<file path="src/rtl/line_fill_ctrl.sv">
// rtl/line_fill_ctrl.sv - cache line writeback/fill controller; option macro LINE_FILL_CRITICAL_WORD_FIRST_EN
module line_fill_ctrl #(
    parameter int LINE_WORDS     = 4,
    parameter int LINE_ADDR_BITS = 10
) (
    input  logic                                          clk,
    input  logic                                          rst_n,
    input  logic                                          req_valid,
    output logic                                          req_ready,
    input  logic                                          req_evict,
    input  logic [LINE_ADDR_BITS-1:0]                     req_fill_addr,
    input  logic [$clog2(LINE_WORDS)-1:0]                 req_word,
    input  logic [LINE_ADDR_BITS-1:0]                     req_evict_addr,
    input  logic [32*LINE_WORDS-1:0]                      req_evict_data,
    output logic                                          fill_valid,
    output logic [32*LINE_WORDS-1:0]                      fill_data,
    output logic                                          crit_valid,
    output logic [31:0]                                   crit_data,
    output logic [LINE_ADDR_BITS+$clog2(LINE_WORDS)-1:0]  mem_addr,
    output logic                                          mem_we,
    output logic                                          mem_re,
    output logic [31:0]                                   mem_wdata,
    input  logic [31:0]                                   mem_rdata,
    output logic                                          busy
);

    localparam int WB = $clog2(LINE_WORDS);
    // Counter is one bit wider than a word index: READ needs LINE_WORDS+1 cycles.
    localparam logic [WB:0] CNT_WLAST = (WB+1)'(LINE_WORDS - 1);
    localparam logic [WB:0] CNT_RLAST = (WB+1)'(LINE_WORDS);

    typedef enum logic [1:0] {
        S_IDLE      = 2'd0,
        S_WRITEBACK = 2'd1,
        S_READ      = 2'd2,
        S_DONE      = 2'd3
    } state_t;

    state_t                      state_q, state_d;
    logic [WB:0]                 cnt_q, cnt_d;
    logic [LINE_ADDR_BITS-1:0]   fill_addr_q;
    logic [LINE_ADDR_BITS-1:0]   evict_addr_q;
    logic [32*LINE_WORDS-1:0]    evict_data_q;
    logic [WB-1:0]               word_q;
    logic                        rd_pend_q;
    logic [WB-1:0]               rd_slot_q;
    logic [32*LINE_WORDS-1:0]    fill_data_q;
    logic [31:0]                 crit_data_q;
    logic                        crit_valid_q;
    logic [WB-1:0]               rd_base;
    logic [WB-1:0]               issue_idx;
    logic                        accept;

`ifdef LINE_FILL_CRITICAL_WORD_FIRST_EN
    // Reads start at the word the CPU is stalled on and wrap around the line.
    assign rd_base = word_q;
`else
    assign rd_base = '0;
`endif

    // Index arithmetic is WB bits wide so it wraps modulo LINE_WORDS for free.
    assign issue_idx  = rd_base + cnt_q[WB-1:0];
    assign req_ready  = (state_q == S_IDLE) && rst_n;
    assign accept     = req_valid && req_ready;
    assign busy       = (state_q != S_IDLE);
    assign fill_valid = (state_q == S_DONE);
    assign fill_data  = fill_data_q;
    assign crit_valid = crit_valid_q;
    assign crit_data  = crit_data_q;

    // Next-state and memory strobes; memory outputs are zero unless in use.
    always_comb begin
        state_d   = state_q;
        cnt_d     = cnt_q;
        mem_we    = 1'b0;
        mem_re    = 1'b0;
        mem_addr  = '0;
        mem_wdata = '0;
        case (state_q)
            S_IDLE: begin
                cnt_d = '0;
                if (accept) begin
                    state_d = req_evict ? S_WRITEBACK : S_READ;
                end
            end
            S_WRITEBACK: begin
                mem_we    = 1'b1;
                mem_addr  = {evict_addr_q, cnt_q[WB-1:0]};
                mem_wdata = evict_data_q[{cnt_q[WB-1:0], 5'd0} +: 32];
                if (cnt_q == CNT_WLAST) begin
                    state_d = S_READ;
                    cnt_d   = '0;
                end else begin
                    cnt_d = cnt_q + 1'b1;
                end
            end
            S_READ: begin
                if (cnt_q != CNT_RLAST) begin
                    mem_re   = 1'b1;
                    mem_addr = {fill_addr_q, issue_idx};
                    cnt_d    = cnt_q + 1'b1;
                end else begin
                    // Final READ cycle only collects the last returning word.
                    state_d = S_DONE;
                    cnt_d   = '0;
                end
            end
            S_DONE: begin
                state_d = S_IDLE;
            end
            default: begin
                state_d = S_IDLE;
                cnt_d   = '0;
            end
        endcase
    end

    // State, request latch and read-data capture registers.
    always_ff @(posedge clk or negedge rst_n) begin
        if (!rst_n) begin
            state_q      <= S_IDLE;
            cnt_q        <= '0;
            fill_addr_q  <= '0;
            evict_addr_q <= '0;
            evict_data_q <= '0;
            word_q       <= '0;
            rd_pend_q    <= 1'b0;
            rd_slot_q    <= '0;
            fill_data_q  <= '0;
            crit_data_q  <= '0;
            crit_valid_q <= 1'b0;
        end else begin
            state_q <= state_d;
            cnt_q   <= cnt_d;
            if (accept) begin
                fill_addr_q  <= req_fill_addr;
                evict_addr_q <= req_evict_addr;
                evict_data_q <= req_evict_data;
                word_q       <= req_word;
            end
            // mem_rdata answers the read issued one cycle earlier.
            rd_pend_q    <= mem_re;
            rd_slot_q    <= issue_idx;
            crit_valid_q <= 1'b0;
            if (rd_pend_q) begin
                fill_data_q[{rd_slot_q, 5'd0} +: 32] <= mem_rdata;
                if (rd_slot_q == word_q) begin
                    crit_data_q  <= mem_rdata;
                    crit_valid_q <= 1'b1;
                end
            end
        end
    end

endmodule

</file>
<file path="config.mk">
export PLATFORM = asap7
export DESIGN_NAME = line_fill_ctrl
export DESIGN_NICKNAME = d
export VERILOG_FILES = /design/src/rtl/line_fill_ctrl.sv
export SDC_FILE = /design/constraint.sdc
export NUM_CORES = 1
export LEC_CHECK = 0
export BUFFER_PORTS_ARGS = -buffer_cell BUFx2_ASAP7_75t_R
export CAP_MARGIN = 30
export CELL_PAD_IN_SITES_DETAIL_PLACEMENT = 2
export CELL_PAD_IN_SITES_GLOBAL_PLACEMENT = 2
export CORE_UTILIZATION = 40
export CORNER = TC
export CTS_BUF_LIST = BUFx4_ASAP7_75t_R BUFx8_ASAP7_75t_R
export CTS_CLUSTER_DIAMETER = 10
export DETAILED_ROUTE_END_ITERATION = 16
export HOLD_SLACK_MARGIN = 3.0
export PLACE_DENSITY_LB_ADDON = 0.1
export SYNTH_ARGS = -nofsm -noshare
export SYNTH_HDL_FRONTEND = slang
export SYNTH_SLANG_ARGS = --single-unit
</file>
<file path="constraint.sdc">
# times in ps, capacitances in fF
create_clock -name clk -period 450 [get_ports clk]
set_input_delay 22.5 -clock clk [delete_from_list [all_inputs] [get_ports clk]]
set_output_delay 22.5 -clock clk [all_outputs]
set_load 2 [all_outputs]
</file>
==> results of run 1 <==
## cells by family (layout without fill, tap and decap cells)
group	after synthesis	in the layout	synth area share
compound gates	430	430	0.189
flops	319	319	0.556
xor+xnor	2	2	0.00161
simple gates	393	393	0.159
buf+inv	339	1280	0.0937
other cells	1	319	0.000201
## where the power goes
part           switching [mW]  total [mW]  internal (mW)
registers               0.360        1.79           1.43
clock network           0.328       0.759          0.431
logic                    1.23        2.38           1.15
total                    1.92        4.93           3.01
## what timing repair did
item                                    4_1_cts  5_1_grt
hold buffers                                473       78
setup buffers                                 0        5
endpoints found under the hold margin       354       38
endpoints found under the setup margin        0       32
## layout make-up
type | count | area (sq um)
Sequential cell | 319 | 121
Clock inverter | 3 | 0.175
Multi-Input combinational cell | 825 | 76.2
Inverter | 236 | 10.3
Clock buffer | 65 | 10.2
Timing Repair Buffer | 976 | 72.3
Tie cell | 319 | 14.0
Tap cell | 172 | 5.02
Fill cell | 3923 | 231
## worst register-to-register path, stage by stage, from the launching register on
cell	delay [ps]
DFFASRHQNx1	105
AND3x4	63
AND2x4	59
BUFx3	74
NOR2x1	25
AO21x1	25
BUFx2	21
## cells in the final DEF, fill, tap and decap left out, drive strengths merged
cell type	n
OA211	65
AND3	72
AOI211	1
DFFASRHQN	319
AO211	1
AND2	2
AOI21	2
TIEHI	319
OR3	1
NAND2	72
OA22	1
BUF	1041
INV	239
XNOR2	2
NOR2	245
OAI22	10
AO221	1
OA21	38
OAI21	2
AND4	1
AO21	309
## per-stage QoR
| step | std cells | power, mW | hold slack, ps | worst slack (ps) |
|---|---|---|---|---|
| after floorplan | 1802 | 3.22 | 1.34 | 229 |
| after global placement | 2291 | 3.68 | 34.8 | 111 |
| after detailed placement | 2291 | 3.71 | 35.7 | 105 |
| after CTS | 2832 | 4.68 | -31.8 | 10.5 |
| after global routing | 2915 | 5.05 | -0.0998 | -9.74 |
| final | 2915 | 4.93 | -5.01 | -10.7 |
## final timing paths
check,depth (start not counted),endpoint,start
hold reg to reg,2,evict_data_q[101],evict_data_q[101]
hold / removal,4,cnt_q[0],rst_n
min in group clk,5,evict_data_q[85],req_evict_data[85]
max in group asynchronous,5,evict_addr_q[4],rst_n
setup / recovery,4,mem_wdata[13],cnt_q[1]
setup reg to reg,6,evict_data_q[35],state_q[1]
## layer usage
| layer | track usage | vias to the layer above |
|---|---|---|
| M1 | - | 6865 |
| M2 | 0.339 | 11700 |
| M3 | 0.324 | 1989 |
| M4 | 0.0404 | 326 |
| M5 | 0.0391 | 4 |
| M6 | 0 | 0 |
| M7 | 0 | - |
## registers in the layout, indices dropped and copies added (netlist names)
signal        cells
crit_data        32
word_q            2
rd_slot_q         2
fill_data       128
rd_pend_q         1
cnt_q             3
state_q           2
evict_addr_q     10
crit_valid        1
evict_data_q    128
fill_addr_q      10
==> metrics, run 1 <==
ANT cells 0; Core ar. 540 sq um; global-route wire length before repair 12200 um; post-route DRC violation count 0; Tmin final 461 ps; largest area contributor in the netlist DFFASRHQNx1; Leak Pwr 209 nW; ratio of cells with drive above 1 in the final layout 0.421; Syn Area/Cell 0.147 sq um; post-DP HPWL 4270 um; Seq cells post-synth 319; starting density of the core 0.402; delay of the slowest critical-path stage 93 ps; Min Hold Slack -5.01 ps; data arrival time of the critical path 438 ps; Worst Skew 5.59 ps; clk sinks 319; cells after synthesis 1484; Port Buffers 395; post-synth top area share 0.556; Clock H-tree levels 2; Via density 7.16; Slew Limit Headroom -0.0591; sequential area share after synthesis 0.556; crit path launch type flop; Remaining Overflow, GRT 0; std cell rows 86; count leader, synth DFFASRHQNx1; Fmax 2.17 GHz; Final Util 0.572; kind of critical path flop to output port; cts repair resizes 0; gpl congestion 0.553; CTS tree done; status finished, violations left; CP endpoint kind output port; Worst VDD drop 0.00433 V; Req. time, crit path 428 ps; post-synthesis async set-or-reset flop share 1.00; CTS max path bufs 3; Area growth, synth to finish 42.1%; post-route cell area 309 sq um; pwr dens 16000 nW/um^2; Starting DRT DRC Count 618; vias 20.9k; nets 2904; worst skew pair latency 86 ps; IO Count 396; Cell Area, Synth 217 sq um; final hold violation count 1; Cell variety after synth 28; largest net degree at the start of global routing 110; Worst-path clk slew 16 ps; GRT Overall Usage 0.152; Die ar. 641 sq um; CTS Buf Count 41; ANT nets after route 0; Yosys warnings 1; M2 WL 3130 um; Top delay family on crit path compound AO/OA/AOI/OAI gates; Finish-stage setup viols 9; clock root buffer BUFx8; Worst-Margin Slew 339 ps; Max FO, Critical Path 106; slowest CP cell OA211x2; dominant synthesized flop cell DFFASRHQNx1; Max Slew Vio Count 33; M3 WL 4750 um; final setup margin -10.7 ps; reg2reg setup slack 71 ps; DP Area 258 sq um; post-DR wirelength/cell 3.21 um; final setup TNS -83.2 ps; number of global-route vias before repair 19.3k; worst hold path class primary input to async pin; TritonRoute pass-1 iters 4; Die Wd 25.3 um; CP bufs+invs 2; max_cap viols 0; period utilization 1.02; overall routed net length 9360 um; synth cell count leaders 319 x DFFASRHQNx1, 309 x AO21x1, 245 x NOR2x1; CP Cell Sequence BUFx6f > OA211x2 > OA21x2 > BUFx2; failing checks hold timing, slew limit, setup timing; Synth area leaders DFFASRHQNx1 56%, AO21x1 12%, NOR2x1 9.9%; Die Y-Extent 25.3 um; M4 wire len 1110 um
No activity file was read; power rests on OpenSTA's default activity.
==> run 2: changes to the inputs <==
==> config.mk (replaced) <==
export PLATFORM = asap7
export DESIGN_NAME = line_fill_ctrl
export DESIGN_NICKNAME = d
export VERILOG_FILES = /design/src/rtl/line_fill_ctrl.sv
export SDC_FILE = /design/constraint.sdc
export NUM_CORES = 1
export LEC_CHECK = 0
export BUFFER_PORTS_ARGS = -buffer_cell BUFx2_ASAP7_75t_R
export CAP_MARGIN = 30
export CORE_UTILIZATION = 55
export CORNER = TC
export CTS_BUF_LIST = BUFx4_ASAP7_75t_R BUFx8_ASAP7_75t_R
export CTS_CLUSTER_DIAMETER = 8
export DETAILED_ROUTE_END_ITERATION = 16
export HOLD_SLACK_MARGIN = 3.0
export PLACE_DENSITY = 0.82
export SKIP_CTS_REPAIR_TIMING = 1
export SYNTH_ARGS = -nofsm -noshare
export SYNTH_HDL_FRONTEND = slang
export SYNTH_SLANG_ARGS = --single-unit
==> run 2 against run 1 <==
  * The flow finishes with violations (hold timing)
  * Final cell count decreased by 4.1%
  * Sequential cell count unchanged
  * Wire length decreased by 34%
  * Count of clock-buffer cells in the layout decreased by 10
  * Global-route usage decreased by 2.7 points
==> metrics, run 2 (same netlist as run 1, synthesis figures left out) <==
status finished, violations left (unchanged); failing checks hold timing (was hold timing, slew limit, setup timing); M3 WL 3140 um (was 4750 um); ANT cells 0 (unchanged); Die Wd 21.9 um (was 25.3 um); Fmax 2.41 GHz (was 2.17 GHz); ratio of cells with drive above 1 in the final layout 0.400 (was 0.421); most common cell after layout, fill and taps aside BUFx2 (unchanged); Via density 6.81 (was 7.16); TritonRoute pass-1 iters 4 (unchanged); ANT nets after route 0 (unchanged); pwr dens 15400 nW/um^2 (was 16000 nW/um^2); CTS Buf Count 39 (was 41); Leak Pwr 201 nW (was 209 nW); largest net degree at the start of global routing 141 (was 110); Starting DRT DRC Count 577 (was 618); Req. time, crit path 428 ps (about the same); Area growth, synth to finish 38.6% (was 42.1%); Worst-path clk slew 15 ps (was 16 ps); RSZ-0062 raised after global routing no; Die Y-Extent 21.9 um (was 25.3 um); Top delay family on crit path buffers and inverters (was compound AO/OA/AOI/OAI gates); GRT Overall Usage 0.125 (was 0.152); Remaining Overflow, GRT 0 (unchanged); Slew Limit Headroom 0.356 (was -0.0591); Worst-Margin Slew 206 ps (was 339 ps); Min Hold Slack -47.5 ps (was -5.01 ps); Setup crit start state_q[0] (was cnt_q[1]); min-delay src req_word[0]; post-DR wirelength/cell 2.21 um (was 3.21 um); gpl congestion 0.590 (was 0.553); slowest CP cell DFFASRHQNx1 (was OA211x2); std cell rows 73 (was 86); period utilization 0.921 (was 1.02); data arrival time of the critical path 392 ps (was 438 ps); CP bufs+invs 4 (was 2); Port Buffers 395 (unchanged); CTS max path bufs 3 (unchanged); M4 wire len 1010 um (was 1110 um); final setup TNS 0 ps (was -83.2 ps); CP Cell Sequence INVx1 > NAND2x2 > INVx1 > BUFx3 > OA21x2 > BUFx2 (was BUFx6f > OA211x2 > OA21x2 > BUFx2); Core ar. 391 sq um (was 540 sq um); Finish-stage setup viols 0 (was 9); nets 2814 (was 2904); CTS tree done (unchanged); clk sinks 319 (unchanged); delay of the slowest critical-path stage 99 ps (was 93 ps); final hold violation count 138 (was 1); worst r2r src state_q[0] (was state_q[1]); Max Slew Vio Count 0 (was 33); post-DP HPWL 3600 um (was 4270 um); Clock H-tree levels 2 (unchanged); M2 WL 1740 um (was 3130 um); worst skew pair latency 101 ps (was 86 ps); starting density of the core 0.557 (was 0.402); fill count 1520 (was 3923); crit path launch type flop (unchanged); post-route DRC violation count 0 (unchanged); IO Count 396 (unchanged); max_cap viols 0 (unchanged); Worst Skew 7.50 ps (was 5.59 ps); number of global-route vias before repair 14.7k (was 19.3k); Max FO, Critical Path 34 (was 106); vias 19.0k (was 20.9k); most frequent cells in the layout 860 x BUFx2, 319 x DFFASRHQNx1, 319 x TIEHIx1 (was 945 x BUFx2, 319 x DFFASRHQNx1, 319 x TIEHIx1); clock root buffer BUFx4 (was BUFx8); worst hold path class primary input to flop (was primary input to async pin); global-route wire length before repair 7810 um (was 12200 um); kind of critical path flop to output port (unchanged); Crit path top cell by count INVx1; Die ar. 479 sq um (was 641 sq um); CP endpoint kind output port (unchanged); Worst VDD drop 0.00558 V (was 0.00433 V); Tmin final 414 ps (was 461 ps); overall routed net length 6170 um (was 9360 um)
## run 2: cell types whose count changed in the layout (fill, tap and decap cells not counted), sizes merged
cell	previous run	this run
INV	239	244
BUF	1041	943
## run 2: worst paths after layout
| path | endpoint | slack [ps] | cells past startpoint |
|---|---|---|---|
| min in group asynchronous | fill_data[74] | 20 | 6 |
| max reg2reg | evict_addr_q[5] | 62 | 6 |
| max in group asynchronous | fill_addr_q[6] | 283 | 7 |
| max | mem_wdata[8] | 36 | 6 |
| min reg2reg | evict_data_q[69] | 70 | 2 |
| min | word_q[0] | -48 | 2 |
## run 2: report_power, final
group	switching [mW]	total [mW]	internal [mW]
clock network	0.298	0.658	0.360
registers	0.316	1.75	1.43
logic	1.11	2.24	1.14
total	1.72	4.65	2.93
## run 2: layer usage
layer,global-route usage,vias up,part of all wire
M1,-,6682,-
M2,0.296,9963,0.28
M3,0.241,2064,0.51
M4,0.0467,323,0.16
M5,0.0378,2,0.046
M6,0,0,0.00016
M7,0,-,0
## run 2: through the flow
step | utilization | power, mW | cell area [sq um] | setup slack (ps) | cells
global route | 0.772 | 4.78 | 301 | 14.9 | 2796
CTS | 0.682 | 4.32 | 266 | 35.7 | 2327
detailed placement | 0.659 | 3.67 | 257 | 102 | 2264
floorplan | - | 3.22 | 231 | 229 | 1802
global placement | 0.659 | 3.63 | 257 | 108 | 2264
finish | 0.772 | 4.65 | 301 | 35.7 | 2796
## run 2: cell type report
| class | instances | area, sq um | share of cell area |
|---|---|---|---|
| inverter | 236 | 10.3 | 0.0342 |
| sequential | 319 | 121 | 0.401 |
| timing repair buffer | 888 | 66.8 | 0.222 |
| clock inverter | 8 | 0.554 | 0.00184 |
| tie | 319 | 14.0 | 0.0463 |
| multi-input combinational | 825 | 76.2 | 0.253 |
| clock buffer | 55 | 8.46 | 0.0281 |
| tap | 146 | 4.26 | 0.0141 |
